**src/rtl/multi_dataflow_out_tracker_pkg.sv**
```systemverilog
// Shared definitions for the outStream0 output tracker.
// - ot_state_e : tracker FSM states.
// - ot_flags_t : count/done/idle flags, sized for the default job length, so the
//                engine can embed them in its own flags structure.
package multi_dataflow_out_tracker_pkg;

   localparam int unsigned OT_CNT_LEN = 1024;
   localparam int unsigned OT_CW      = $clog2(OT_CNT_LEN) + 1;

   typedef enum logic [1:0] {
      OT_IDLE,
      OT_RUN,
      OT_DRAIN,
      OT_DONE
   } ot_state_e;

   typedef struct packed {
      logic [OT_CW-1:0] cnt;
      logic             done;
      logic             idle;
   } ot_flags_t;

endpackage

```
**src/rtl/multi_dataflow_out_tracker_if.sv**
```systemverilog
// Stream bundle between the kernel output, the tracker and the TCDM sink.
// - in_valid_i/in_data_i/in_ready_o        : kernel -> tracker beat handshake.
// - out_valid_o/out_data_o/out_strb_o/out_ready_i : tracker -> sink beat handshake.
// Modports: slave = tracker side, master = kernel/sink (environment) side.
interface multi_dataflow_out_tracker_if #(
   parameter int unsigned DATA_WIDTH = 32
);

   logic                    in_valid_i;
   logic [DATA_WIDTH-1:0]   in_data_i;
   logic                    in_ready_o;
   logic                    out_valid_o;
   logic [DATA_WIDTH-1:0]   out_data_o;
   logic [DATA_WIDTH/8-1:0] out_strb_o;
   logic                    out_ready_i;

   modport slave (
      input  in_valid_i, in_data_i, out_ready_i,
      output in_ready_o, out_valid_o, out_data_o, out_strb_o
   );

   modport master (
      output in_valid_i, in_data_i, out_ready_i,
      input  in_ready_o, out_valid_o, out_data_o, out_strb_o
   );

endinterface

```
**src/rtl/multi_dataflow_skid2.sv**
```systemverilog
// 2-entry FIFO used as the tracker's elastic buffer.
// - clk   : clock, rising edge.
// - flush : synchronous flush, empties the buffer and zeroes storage.
// - push/push_data : write one entry (caller guarantees not full).
// - pop   : drop the head entry (caller guarantees not empty).
// - head  : current head entry, registered storage only.
// - occ   : registered occupancy, 0..2.
module multi_dataflow_skid2 #(
   parameter int unsigned DATA_WIDTH = 32
) (
   input  logic                  clk,
   input  logic                  flush,
   input  logic                  push,
   input  logic [DATA_WIDTH-1:0] push_data,
   input  logic                  pop,
   output logic [DATA_WIDTH-1:0] head,
   output logic [1:0]            occ
);

   logic [DATA_WIDTH-1:0] mem_q [2];
   logic                  rd_ptr_q;
   logic                  wr_ptr_q;
   logic [1:0]            occ_q;

   always_ff @(posedge clk) begin
      if (flush) begin
         mem_q[0] <= '0;
         mem_q[1] <= '0;
         rd_ptr_q <= 1'b0;
         wr_ptr_q <= 1'b0;
         occ_q    <= '0;
      end else begin
         if (push) begin
            mem_q[wr_ptr_q] <= push_data;
            wr_ptr_q        <= ~wr_ptr_q;
         end
         if (pop) begin
            rd_ptr_q <= ~rd_ptr_q;
         end
         // Simultaneous push and pop leaves occupancy unchanged.
         unique case ({push, pop})
            2'b10:   occ_q <= occ_q + 2'd1;
            2'b01:   occ_q <= occ_q - 2'd1;
            default: occ_q <= occ_q;
         endcase
      end
   end

   assign head = mem_q[rd_ptr_q];
   assign occ  = occ_q;

endmodule

```
**src/rtl/multi_dataflow_out_tracker.sv**
```systemverilog
// Output tracker between the multi_dataflow kernel and the outStream0 sink.
// Buffers beats in a 2-entry FIFO, counts beats delivered to the sink and
// ends the job with a one-cycle done pulse once the programmed limit is reached.
// - clk_i, rst_i (sync, active-high), clear_i (sync flush, same as reset).
// - enable_i    : gates input acceptance only.
// - start_i, cnt_limit_i : job start (IDLE only) and beat limit, clamped to CNT_LEN.
// - stream      : kernel input and sink output handshakes (slave modport).
// - cnt_o       : beats delivered in the current job, held until next start.
// - done_o      : one-cycle pulse at job end; idle_o : high in IDLE.
module multi_dataflow_out_tracker
   import multi_dataflow_out_tracker_pkg::*;
#(
   parameter  int unsigned DATA_WIDTH = 32,
   parameter  int unsigned CNT_LEN    = 1024,
   localparam int unsigned CW         = $clog2(CNT_LEN) + 1
) (
   input  logic                         clk_i,
   input  logic                         rst_i,
   input  logic                         clear_i,
   input  logic                         enable_i,
   input  logic                         start_i,
   input  logic [CW-1:0]                cnt_limit_i,
   multi_dataflow_out_tracker_if.slave  stream,
   output logic [CW-1:0]                cnt_o,
   output logic                         done_o,
   output logic                         idle_o
);

   ot_state_e             state_q, state_d;
   logic [CW-1:0]         limit_q;
   logic [CW-1:0]         in_cnt_q;
   logic [CW-1:0]         cnt_q;
   logic [CW-1:0]         limit_clamped;
   logic [DATA_WIDTH-1:0] head;
   logic [1:0]            occ;
   logic                  flush;
   logic                  push;
   logic                  pop;
   logic                  start_ok;

   assign flush         = rst_i | clear_i;
   assign start_ok      = (state_q == OT_IDLE) & start_i;
   assign limit_clamped = (cnt_limit_i > CW'(CNT_LEN)) ? CW'(CNT_LEN) : cnt_limit_i;

   // Acceptance uses registered occupancy only, so sink back-pressure never
   // reaches in_ready_o combinationally.
   assign stream.in_ready_o = (state_q == OT_RUN) & enable_i & (occ != 2'd2) &
                              (in_cnt_q < limit_q);

   assign push = stream.in_valid_i & stream.in_ready_o;
   assign pop  = stream.out_valid_o & stream.out_ready_i;

   multi_dataflow_skid2 #(
      .DATA_WIDTH (DATA_WIDTH)
   ) u_skid2 (
      .clk       (clk_i),
      .flush     (flush),
      .push      (push),
      .push_data (stream.in_data_i),
      .pop       (pop),
      .head      (head),
      .occ       (occ)
   );

   assign stream.out_valid_o = (occ != 2'd0);
   assign stream.out_data_o  = head;
   assign stream.out_strb_o  = {(DATA_WIDTH/8){stream.out_valid_o}};

   always_comb begin
      state_d = state_q;
      unique case (state_q)
         OT_IDLE: begin
            if (start_i) begin
               state_d = (cnt_limit_i == '0) ? OT_DONE : OT_RUN;
            end
         end
         OT_RUN: begin
            if (in_cnt_q == limit_q) begin
               state_d = OT_DRAIN;
            end
         end
         OT_DRAIN: begin
            if ((occ == 2'd0) && (cnt_q == limit_q)) begin
               state_d = OT_DONE;
            end
         end
         OT_DONE: state_d = OT_IDLE;
         default: state_d = OT_IDLE;
      endcase
   end

   always_ff @(posedge clk_i) begin
      if (flush) begin
         state_q  <= OT_IDLE;
         limit_q  <= '0;
         in_cnt_q <= '0;
         cnt_q    <= '0;
      end else begin
         state_q <= state_d;
         if (start_ok) begin
            limit_q  <= limit_clamped;
            in_cnt_q <= '0;
            cnt_q    <= '0;
         end else begin
            if (push) begin
               in_cnt_q <= in_cnt_q + CW'(1);
            end
            if (pop) begin
               cnt_q <= cnt_q + CW'(1);
            end
         end
      end
   end

   assign cnt_o  = cnt_q;
   assign done_o = (state_q == OT_DONE);
   assign idle_o = (state_q == OT_IDLE);

endmodule
```
**src/flat_wrapper.sv**
```systemverilog
// flat-port wrapper written by rule: the top's interface ports become plain ports
module multi_dataflow_out_tracker_flat import multi_dataflow_out_tracker_pkg::*;
#(
   parameter  int unsigned DATA_WIDTH = 32,
   parameter  int unsigned CNT_LEN    = 1024,
   localparam int unsigned CW         = $clog2(CNT_LEN) + 1
)
  (clk_i, rst_i, clear_i, enable_i, start_i, cnt_limit_i, cnt_o, done_o, idle_o, stream_in_valid_i, stream_in_data_i, stream_out_ready_i, stream_in_ready_o, stream_out_valid_o, stream_out_data_o, stream_out_strb_o);
  multi_dataflow_out_tracker_if #(.DATA_WIDTH(DATA_WIDTH)) stream_i ();
  input  logic clk_i;
  input  logic rst_i;
  input  logic clear_i;
  input  logic enable_i;
  input  logic start_i;
  input  logic [CW-1:0] cnt_limit_i;
  output logic [CW-1:0] cnt_o;
  output logic done_o;
  output logic idle_o;
  input wire logic [$bits(stream_i.in_valid_i)-1:0] stream_in_valid_i;
  input wire logic [$bits(stream_i.in_data_i)-1:0] stream_in_data_i;
  input wire logic [$bits(stream_i.out_ready_i)-1:0] stream_out_ready_i;
  output wire logic [$bits(stream_i.in_ready_o)-1:0] stream_in_ready_o;
  output wire logic [$bits(stream_i.out_valid_o)-1:0] stream_out_valid_o;
  output wire logic [$bits(stream_i.out_data_o)-1:0] stream_out_data_o;
  output wire logic [$bits(stream_i.out_strb_o)-1:0] stream_out_strb_o;
  assign stream_i.in_valid_i = stream_in_valid_i;
  assign stream_i.in_data_i = stream_in_data_i;
  assign stream_i.out_ready_i = stream_out_ready_i;
  assign stream_in_ready_o = stream_i.in_ready_o;
  assign stream_out_valid_o = stream_i.out_valid_o;
  assign stream_out_data_o = stream_i.out_data_o;
  assign stream_out_strb_o = stream_i.out_strb_o;
  multi_dataflow_out_tracker #(.DATA_WIDTH(DATA_WIDTH), .CNT_LEN(CNT_LEN)) u_core (.clk_i(clk_i), .rst_i(rst_i), .clear_i(clear_i), .enable_i(enable_i), .start_i(start_i), .cnt_limit_i(cnt_limit_i), .stream(stream_i), .cnt_o(cnt_o), .done_o(done_o), .idle_o(idle_o));
endmodule
```
**config.mk**
```make
export PLATFORM = ihp-sg13g2
export DESIGN_NAME = multi_dataflow_out_tracker_flat
export DESIGN_NICKNAME = d
export VERILOG_FILES = /design/src/rtl/multi_dataflow_out_tracker_pkg.sv /design/src/rtl/multi_dataflow_out_tracker_if.sv /design/src/rtl/multi_dataflow_skid2.sv /design/src/rtl/multi_dataflow_out_tracker.sv /design/src/flat_wrapper.sv
export SDC_FILE = /design/constraint.sdc
export NUM_CORES = 1
export LEC_CHECK = 0
export ABC_AREA = 1
export BUFFER_PORTS_ARGS = -buffer_cell sg13g2_buf_2
export CAP_MARGIN = 5
export CORE_MARGIN = 20
export CORE_UTILIZATION = 56
export CTS_CLUSTER_SIZE = 8
export DETAILED_ROUTE_END_ITERATION = 16
export PLACE_DENSITY = 0.83
export SLEW_MARGIN = 20
export SYNTH_ARGS = -nofsm -noshare
export SYNTH_HDL_FRONTEND = slang
export SYNTH_SLANG_ARGS = --single-unit
```
**constraint.sdc**
```tcl
create_clock -name clk_i -period 1.7 [get_ports clk_i]
set_input_delay 0.17 -clock clk_i [delete_from_list [all_inputs] [get_ports clk_i]]
set_output_delay 0.17 -clock clk_i [all_outputs]
set_load 0.05 [all_outputs]
```
==> impl_metrics.yaml, run 1 <==
status:
  status: "finished with violations"
  failed_checks: "fanout limit"
worst_setup_path:
  crit_arrival_ns: 1.82
  cp_slowest_cell: "dfrbpq_2"
  crit_chain: "inv_2 -> nand2_2 -> nand2_2 -> nand2_1 -> nand2_1 -> nand2_1 -> nand2_1 -> nand2_2 -> nand2_1 -> nand2_1 -> nand2_2 -> nand2_2 -> nand2_2 -> nand3_1 -> buf_4 -> nor3_2 -> buf_8 -> inv_8 -> buf_8 -> nand3_1 -> nand2_1"
  rrSetupSlack_ns: 0.1
  crit_fanout: 8
  start_kind: "flop"
  r2r-start: "u_core.in_cnt_q[1]"
  worstPathRequired_ns: 1.92
  rr_worst_depth: 21
  r2r_end: "u_core.u_skid2.mem_q[0][14]"
  crit_type: "reg -> reg"
  critPathMaxStageDelay_ns: 0.19
  worst_setup_path_end_kind: "flop"
  path_common_cell: "nand2_1"
clock_tree:
  clkTransAtPathRegs_ns: 0.04
  cts_tree: "built"
  cts.htree.levels: 4
  cts_made_buffers: 17
  cts_buffer_depth: 2
  cts_root_buffer: "buf_4"
  clock_sinks: 104
  insertion_delay_ns: 0.34
synth:
  synth.top_cell.area_share_pct: 52.6
  netlist_area_sq_um: 9690
  postSynthCellCount: 602
  ys_warn_count: 1
  synth_top_cell_by_area: "dfrbpq_1"
  synth.most_common_cell: "dfrbpq_1"
  seq_area_frac_synth_pct: 52.6
  synth.avg_cell_area_sq_um: 16.1
  ys_top_cells_by_area: "dfrbpq_1 (53%), nand3_1 (6.9%), nand2_1 (6.3%)"
  ys_ff_latch: 104
  synthFlopType: "dfrbpq_1"
  yosys-top-cells-count: "dfrbpq_1 (104), nand2_1 (84), inv_1 (74), nand3_1 (74), o21ai_1 (50)"
  synth.distinct_cells: 31
die:
  fp.dieArea_sq_um: 29400
  io_pins: 101
  start_util_pct: 57.5
  die-width_microns: 172
  die_y_microns: 172
  row_count: 34
  tapCellCount: 0
  core_sq_um: 16800
timing:
  fmax_mhz: 624
  whs_ns: 0.0118
  slew_violations: 0
  setup_viol: 0
  fin_skew_ns: 0.00585
  rsz0062_at_grt: "true"
  finalCritPeriodShare_pct: 94.3
  setup_ws_ns: 0.0977
  finalHoldViolCount: 0
  fanout_violations: 1
  fin_crit_ns: 1.60
  tightest_slew_ns: 0.255
  max_slew_margin_pct: 89.8
place:
  routabilityCongestion: 0.533
  dp_cells: 820
  dp_slack_ns: -0.0445
  hpwlAfterDp_mm: 15.5
  port_buffers: 100
routing:
  via_per_inst: 5.35
  metal2Wirelength_mm: 11.2
  drt_wl_total_mm: 20.3
  vias: 4750
  final_antenna_net_count: 0
  dr.pass1.iters: 4
  metal4_length_microns: 885
  drt-initial-drc-count: 312
  metal3WireLength_mm: 8.24
  route.detailed.wl_per_inst_microns: 22.9
  drc: 0
global_route:
  grt_pass1_vias: 4584
  grt_max_degree: 17
  grt_pass1_wl_mm: 29.7
  antenna_found_initial: 0
  grt.overflow.total: 0
  grt_usage_pct: 8.89
pwr:
  swShare_pct: 15.3
  power_frac_comb_pct: 5.2
  power.density_nw_per_um2: 393
  leakage_nw: 353
  clkPwrFrac_pct: 26.9
  peakVddDrop_mv: 5.85
  p_int_mw: 4.15
  switchingPower_uw: 753
  power_frac_seq_pct: 67.9
cells_and_area:
  final_cells: 888
  syn2layout_area_growth_pct: 28.9
  diodes: 0
  fin_nets: 932
  drive_above_1_share_pct: 21.8
hold_path:
  whs_path_depth: 3
  worst_hold_path_type: "in -> reg"
  min_delay_worst_endpoint: "u_core.u_skid2.mem_q[0][16]"
  hp-start: "stream_in_data_i[16]"
run:
  cap_violations: 0
-- timing repair --
item                                    CTS  global route
setup buffers                             1            11
pin swaps                                 0             6
hold buffers                             15            16
endpoints found under the hold margin    17            19
endpoints found under the setup margin   34            74
resized for setup                         5            39
-- worst max path at each step --
stage | from | endpoint | slack (ns) | cells past startpoint
after floorplan | u_core.u_skid2.occ[1] | u_core.cnt_o[10] | 0.22 | 17
after global placement | u_core.limit_q[1] | u_core.u_skid2.mem_q[0][27] | 0.03 | 18
after detailed placement | u_core.limit_q[1] | u_core.u_skid2.mem_q[1][15] | -0.04 | 18
after CTS | u_core.limit_q[3] | u_core.u_skid2.mem_q[0][27] | 0.01 | 17
after global routing | u_core.in_cnt_q[1] | u_core.u_skid2.mem_q[0][14] | -0.05 | 21
final | u_core.in_cnt_q[1] | u_core.u_skid2.mem_q[0][14] | 0.1 | 21
-- sequential cells by signal, indices dropped and copies added, names as in the netlist, named ones only --
| register | flops |
|---|---|
| u_core.in_cnt_q | 11 |
| u_core.state_q | 2 |
| u_core.u_skid2.rd_ptr_q | 1 |
| u_core.cnt_o | 11 |
| u_core.u_skid2.wr_ptr_q | 1 |
| u_core.u_skid2.mem_q | 64 |
| u_core.limit_q | 11 |
| u_core.u_skid2.occ | 2 |
-- cell usage in the layout, fill, tap and decap left out, types with 2 or more instances in the layout --
master / netlist / final
buf_2: 6 / 111
tiehi: 1 / 104
dfrbpq_1: 104 / 97
nand2_1: 84 / 81
inv_1: 74 / 81
nand3_1: 74 / 74
o21ai_1: 50 / 50
nor2_1: 40 / 39
buf_1: 12 / 35
mux2_1: 32 / 32
dlygate4sd3_1: 0 / 31
nand2_2: 22 / 25
nor3_1: 20 / 20
buf_8: 7 / 20
a21oi_1: 15 / 15
buf_4: 8 / 11
inv_2: 7 / 8
a22oi_1: 7 / 7
xnor2_1: 7 / 7
dfrbpq_2: 0 / 7
nor2_2: 5 / 6
nand4_1: 6 / 6
nor4_1: 5 / 5
xor2_1: 3 / 3
nor2b_2: 2 / 3
nand2b_1: 2 / 2
nor2b_1: 3 / 2
-- critical path: cells and delay by family, from the launching register on --
kind | cells | cell delay [ns]
flops | 1 | 0.19
buf+inv | 5 | 0.38
simple gates | 16 | 0.91
-- per-layer routing --
layer	track usage (%)	share of wire, %
Metal3	13.2	41
Metal2	23.6	55
Metal5	0	0
Metal4	0	4.4
-- area by class of cell --
class,count,area [sq um]
Clock buffer,17,392
Clock inverter,8,43.5
Fill cell,738,4350
Inverter,82,474
Multi-Input combinational cell,382,3710
Sequential cell,104,5110
Tie cell,104,755
Timing Repair Buffer,191,2010
-- per-stage QoR --
stage	setup TNS (ns)	power, mW	utilization, %	cell area [sq um]
after floorplan	0	3.48	-	10400
after global placement	0	3.56	67.1	11300
after detailed placement	-0.221	3.56	67.1	11300
after CTS	0	4.89	71.2	12000
after global routing	-0.244	5.04	74.2	12500
final	0	4.91	74.2	12500
-- power groups by stage --
stage	Combinational, mW	Clock [mW]	Sequential, mW
global route	0.278	1.43	3.33
floorplan	0.118	0	3.36
CTS	0.220	1.34	3.33
detailed placement	0.197	0	3.37
global placement	0.194	0	3.37
finish	0.256	1.32	3.33
-- kinds of logic (layout without fill, tap and decap cells) --
family	after synthesis	count (layout)	synth area share, %
xor gates and xnor gates	10	10	1.50
other	1	104	0.0749
AOI/OAI and AO/OA	73	73	7.00
DFF	104	104	52.6
and+or+nand+nor	267	267	23.6
buffers and inverters	115	298	9.23
muxes	32	32	5.99
Power figures use the tool's default switching activity.
==> inputs of run 2 (changes only) <==
--- a/config.mk
+++ b/config.mk
@@ -9,10 +9,12 @@
 export BUFFER_PORTS_ARGS = -buffer_cell sg13g2_buf_2
 export CAP_MARGIN = 5
 export CORE_MARGIN = 20
-export CORE_UTILIZATION = 56
+export CORE_UTILIZATION = 61
 export CTS_CLUSTER_SIZE = 8
 export DETAILED_ROUTE_END_ITERATION = 16
-export PLACE_DENSITY = 0.83
+export GPL_TIMING_DRIVEN = 0
+export PLACE_DENSITY = 0.9
+export RECOVER_POWER = 25
 export SLEW_MARGIN = 20
 export SYNTH_ARGS = -nofsm -noshare
 export SYNTH_HDL_FRONTEND = slang
==> constraint.sdc (replaced) <==
create_clock -name clk_i -period 1.95 [get_ports clk_i]
set_input_delay 0.195 -clock clk_i [delete_from_list [all_inputs] [get_ports clk_i]]
set_output_delay 0.195 -clock clk_i [all_outputs]
set_load 0.05 [all_outputs]
==> run 2 against run 1 <==
Net effect:
- the flow still finishes with violations (fanout limit)
- highest routed layer is now Metal5
- wire length grew 9.0%
- worst setup slack lost 0.033 ns
- critical path depth grew 2
- die area shrank 6.3%
==> impl_metrics.yaml, run 2 (synthesis results as in run 1) <==
pwr:
  leakage_nw: 274
  peakVddDrop_mv: 7.01
  power.density_nw_per_um2: 347
  fin_total_pwr_mw: 4.25
status:
  failed_checks: "fanout limit"
  status: "finished with violations"
timing:
  tightest_slew_ns: 0.271
  fin_skew_ns: 0.00441
  finalHoldViolCount: 0
  rsz0062_at_grt: "true"
  fin_crit_ns: 1.89
  slew_violations: 0
  fanout_violations: 1
  finalCritPeriodShare_pct: 96.7
  max_slew_margin_pct: 89.2
  fmax_mhz: 530
  setup_viol: 0
cells_and_area:
  syn2layout_area_growth_pct: 26.7
  top_register: "u_core.u_skid2.mem_q"
  diodes: 0
  largest_register_ffs: 64
  drive_above_1_share_pct: 20.3
  final_common_cell: "tiehi"
  fin_nets: 914
  multi_input_area_sq_um: 3720
  seq_area_sq_um: 5110
  mostFrequentLayoutCells: "tiehi (104), dfrbpq_1 (98), buf_2 (83), inv_1 (81), nand2_1 (76)"
  stdcell_area_sq_um: 12300
  fillers: 560
worst_setup_path:
  worst_setup_path_end_kind: "flop"
  crit_arrival_ns: 2.11
  rr_worst_depth: 23
  path_depth: 23
  critPathMaxStageDelay_ns: 0.20
  r2r-start: "u_core.in_cnt_q[2]"
  cp-startpoint: "u_core.in_cnt_q[2]"
  crit_end: "u_core.u_skid2.mem_q[0][3]"
  path_common_cell: "nand2_2"
  worstPathRequired_ns: 2.17
  crit_type: "reg -> reg"
  r2r_end: "u_core.u_skid2.mem_q[0][3]"
  crit_fanout: 8
  cp_slowest_cell: "dfrbpq_2"
  path_buf_inv: 7
  cpLargestDelayFamily: "simple AND/OR/NAND/NOR gates"
  start_kind: "flop"
  crit_chain: "inv_4 -> nor2_2 -> nor2_2 -> nand2_1 -> nand2_1 -> nand2_1 -> nand2_1 -> nand2_2 -> nand2_2 -> nand2_2 -> nand2_2 -> nand2_2 -> nand2_2 -> nand3_1 -> buf_4 -> buf_16 -> nor3_2 -> buf_8 -> inv_8 -> buf_8 -> buf_16 -> nand3_1 -> nand2_2"
  rrSetupSlack_ns: 0.06
routing:
  drc: 0
  dr.pass1.iters: 5
  final_antenna_net_count: 0
  drt-initial-drc-count: 304
  drt_wl_total_mm: 22.2
  vias: 5028
  route.detailed.wl_per_inst_microns: 25.5
  via_per_inst: 5.78
hold_path:
  hp-start: "stream_in_data_i[20]"
  worst_hold_path_type: "in -> reg"
die:
  die_y_microns: 166
  core_sq_um: 15200
  fp.dieArea_sq_um: 27600
  tapCellCount: 0
  die-width_microns: 166
  io_pins: 101
  start_util_pct: 63.7
  row_count: 32
clock_tree:
  cts_buffer_depth: 2
  clkTransAtPathRegs_ns: 0.04
  cts.htree.levels: 4
  insertion_delay_ns: 0.34
  cts_root_buffer: "buf_4"
  cts_made_buffers: 17
  cts_tree: "built"
  clock_sinks: 104
place:
  routabilityCongestion: 0.544
  hpwlAfterDp_mm: 16.7
  placed_area_sq_um: 11500
  port_buffers: 100
global_route:
  grt_pass1_wl_mm: 32.8
  grt_max_degree: 17
  antenna_found_initial: 0
  grt_pass1_vias: 4751
  grt_usage_pct: 10.4
  grt.overflow.total: 0
run:
  cap_violations: 0
## run 2: cell count changes in the layout (fill, tap and decap cells not counted), moves of 2 or more
cell	previous run	this run
nand2_2	25	30
buf_4	11	13
buf_1	35	65
buf_8	20	24
nand2_1	81	76
buf_16	0	4
dlygate4sd3_1	31	1
buf_2	111	83
## run 2: final cells by class
class,instances,area share [%]
Sequential cell,104,41.6
Clock inverter,8,0.355
Timing Repair Buffer,140,11.0
Inverter,82,3.89
Tie cell,104,6.15
Multi-Input combinational cell,382,30.3
Buffer,33,3.59
Clock buffer,17,3.19
## run 2: through the flow
step	util, %	instances	TNS [ns]	setup WS [ns]	hold WS (ns)
after floorplan	-	705	0	0.466	0.263
after detailed placement	75.9	832	-2.61	-0.0888	0.276
after global routing	80.7	870	-1.51	-0.0743	-0.00453
after global placement	74.6	805	0	0.321	0.271
final	80.7	870	0	0.0648	0.0259
after CTS	78.9	857	0	0.00185	0.00456
## run 2: per-layer routing
| metal | vias up | wire [microns] | global-route usage (%) |
|---|---|---|---|
| Metal4 | 2 | 1410 | 0.195 |
| Metal5 | - | 13 | 0 |
| Metal1 | 2478 | - | - |
| Metal3 | 270 | 8520 | 14.1 |
| Metal2 | 2278 | 12200 | 29.2 |
## run 2: how the worst min path moves through the flow
stage                     cells after the start                          end  slack [ns]
after global placement                        1                         flop        0.27
final                                         3  u_core.u_skid2.mem_q[0][20]        0.03
after global routing                          3  u_core.u_skid2.mem_q[0][20]      -0.005
after CTS                                     3  u_core.u_skid2.mem_q[0][20]       0.005
after floorplan                               1                         flop        0.26
after detailed placement                      1                         flop        0.28
## run 2: report_power, final
group | internal (mW) | switching [mW]
registers | 2.90 | 0.00695
clock network | 0.632 | 0.520
logic | 0.0668 | 0.132
## run 2: repair_timing
action | CTS | global route
cloned | 0 | 0
gates resized for setup | 15 | 34
hold endpoints to repair | 0 | 1
setup endpoints to repair | 54 | 55
pin swaps | 1 | 12
setup buffers | 0 | 12
hold buffers | 0 | 1
## run 2: worst register-to-register path, stage by stage (launching register included)
cell      delay, ns
dfrbpq_2       0.20
inv_4          0.03
nor2_2         0.05
nor2_2         0.07
nand2_1        0.06
nand2_1        0.04
nand2_1        0.06
nand2_1        0.05
nand2_2        0.05
nand2_2        0.04
nand2_2        0.05
nand2_2        0.04
nand2_2        0.05
nand2_2        0.05
nand3_1        0.15
buf_4          0.14
buf_16         0.08
nor3_2         0.11
buf_8          0.12
inv_8          0.04
buf_8          0.08
buf_16         0.08
nand3_1        0.07
nand2_2        0.07
==> inputs of run 3 (changes only) <==
==> constraint.sdc (replaced) <==
create_clock -name clk_i -period 2.4 [get_ports clk_i]
set_input_delay 0.24 -clock clk_i [delete_from_list [all_inputs] [get_ports clk_i]]
set_output_delay 0.24 -clock clk_i [all_outputs]
set_load 0.05 [all_outputs]
==> run 3 against run 2 <==
Net effect:
- sequential power shrank 19%
- largest power group unchanged
- worst setup slack gained 0.20 ns
- core utilization shrank 2.4 points
- combinational power shrank 24%
- first-iteration DRC count grew 0.66%
- total power shrank 19%
- non-clock buffer count shrank 13
- via count shrank 3.7%
- worst hold slack gained 0.044 ns
- cell count shrank 1.5%
- the run still ends with fanout limit unresolved
==> impl_metrics.yaml, run 3 (synthesis results as in run 1) <==
cells_and_area:
  drive_above_1_share_pct: 17.0
  syn2layout_area_growth_pct: 23.0
  finalCoreUtilization_pct: 78.3
  fillers: 613
  mostFrequentLayoutCells: "dfrbpq_1 (104), tiehi (104), nand2_1 (85), inv_1 (83), buf_2 (78)"
  largest_register_ffs: 64
  diodes: 0
  top_register: "u_core.u_skid2.mem_q"
  fin_nets: 901
  final_cells: 857
worst_setup_path:
  crit_type: "reg -> reg"
  crit_fanout: 8
  start_kind: "flop"
  rrSetupSlack_ns: 0.26
  rr_worst_depth: 22
  worst_setup_path_end_kind: "flop"
  crit_arrival_ns: 2.36
  worstPathRequired_ns: 2.62
die:
  row_count: 32
  tapCellCount: 0
  start_util_pct: 63.7
  fp.dieArea_sq_um: 27600
  io_pins: 101
  core_sq_um: 15200
  die_y_microns: 166
  die-width_microns: 166
timing:
  tightest_slew_ns: 0.279
  fin_crit_ns: 2.14
  finalCritPeriodShare_pct: 89.1
  fmax_mhz: 468
  setup_ws_ns: 0.263
  fin_setup_tns_ns: 0
  slew_violations: 0
  finalHoldViolCount: 0
  fin_skew_ns: 0.00409
  setup_viol: 0
  max_slew_margin_pct: 88.9
  rsz0062_at_grt: "false"
  fanout_violations: 1
routing:
  metal4_length_mm: 1.15
  via_per_inst: 5.65
  metal3WireLength_mm: 8.30
  vias: 4844
  final_antenna_net_count: 0
  metal2Wirelength_mm: 11.5
  drc: 0
  topRoutingLayerUsed: "Metal5"
  drt-initial-drc-count: 306
  drt_wl_total_mm: 21.0
  dr.pass1.iters: 5
  route.detailed.wl_per_inst_microns: 24.5
clock_tree:
  cts_tree: "built"
  clock_sinks: 104
  cts_root_buffer: "buf_4"
  cts_setup_buffers: 0
  insertion_delay_ns: 0.34
  cts_resized: 0
  clkTransAtPathRegs_ns: 0.04
  cts_hold_buf: 0
  cts.htree.levels: 4
  cts_made_buffers: 17
  cts_buffer_depth: 2
place:
  hpwlAfterDp_mm: 16.7
  port_buffers: 100
  routabilityCongestion: 0.544
  dp_cells: 832
  dp_slack_ns: 0.361
global_route:
  grt.overflow.total: 0
  grt_usage_pct: 10.3
  grt_pass1_vias: 4770
  antenna_found_initial: 0
  grt_pass1_wl_mm: 32.7
  grt_max_degree: 17
hold_path:
  whs_path_depth: 3
  worst_hold_path_type: "in -> reg"
status:
  status: "finished with violations"
  failed_checks: "fanout limit"
pwr:
  power.density_nw_per_um2: 289
  fin_total_pwr_mw: 3.44
  peakVddDrop_mv: 5.33
  leakage_nw: 283
run:
  cap_violations: 0
-- run 3: changes by cell type in the layout (fill, tap and decap cells not counted), moves of 2 or more --
cell and delta:
nand2_2 -9, buf_1 +2, dfrbpq_1 +6, nand2_1 +9, buf_4 -4, dfrbpq_2 -6, inv_1 +2, buf_16 -4
buf_2 -5
-- run 3: path summary, 6_finish.rpt --
kind / startpoint / to
hold / removal: stream_in_data_i[20] / u_core.u_skid2.mem_q[0][20]
setup / recovery: u_core.limit_q[1] / u_core.u_skid2.mem_q[0][3]
hold reg to reg: u_core.u_skid2.rd_ptr_q / flop
setup reg to reg: u_core.limit_q[1] / u_core.u_skid2.mem_q[0][3]
-- run 3: routing by layer --
layer,vias up,global-route usage [%]
Metal4,6,0.211
Metal1,2455,-
Metal2,2172,28.8
Metal5,-,0
Metal3,211,14.2
-- run 3: critical path, cell delays in order, from the launching register on --
cell      delay (ns)
dfrbpq_1        0.23
nor2_2          0.11
nor2_2          0.05
nand2_1         0.04
nand2_1         0.05
nand2_1         0.04
nand2_1         0.06
nand2_2         0.04
nand2_1         0.05
nand2_1         0.04
nand2_1         0.07
nand2_2         0.05
nand2_2         0.07
nand3_1         0.08
buf_4           0.11
buf_1           0.19
nor3_2          0.08
buf_8           0.10
inv_8           0.04
buf_8           0.07
buf_1           0.21
nand3_1         0.21
nand2_2         0.05
-- run 3: cell type report --
| class | count | area, sq um | area share, % |
|---|---|---|---|
| Buffer | 33 | 419 | 3.52 |
| Clock buffer | 17 | 392 | 3.29 |
| Clock inverter | 8 | 43.5 | 0.365 |
| Sequential cell | 104 | 5090 | 42.8 |
| Timing Repair Buffer | 127 | 1060 | 8.86 |
| Multi-Input combinational cell | 382 | 3690 | 30.9 |
| Inverter | 82 | 470 | 3.94 |
| Tie cell | 104 | 755 | 6.33 |
-- run 3: metrics by stage --
| stage | hold slack [ns] | cell area, sq um |
|---|---|---|
| 6_report | 0.0697 | 11900 |
| 5_1_grt | 0.0401 | 11900 |
| 4_1_cts | 0.0495 | 12000 |
| 3_5_place_dp | 0.276 | 11500 |
| 3_3_place_gp | 0.271 | 11300 |
| 2_1_floorplan | 0.263 | 10400 |
-- run 3: power breakdown --
part	switching, mW	total (mW)	internal [mW]
clock network	0.421	0.935	0.514
logic	0.102	0.151	0.0491
registers	0.00568	2.36	2.35
total	0.529	3.44	2.91
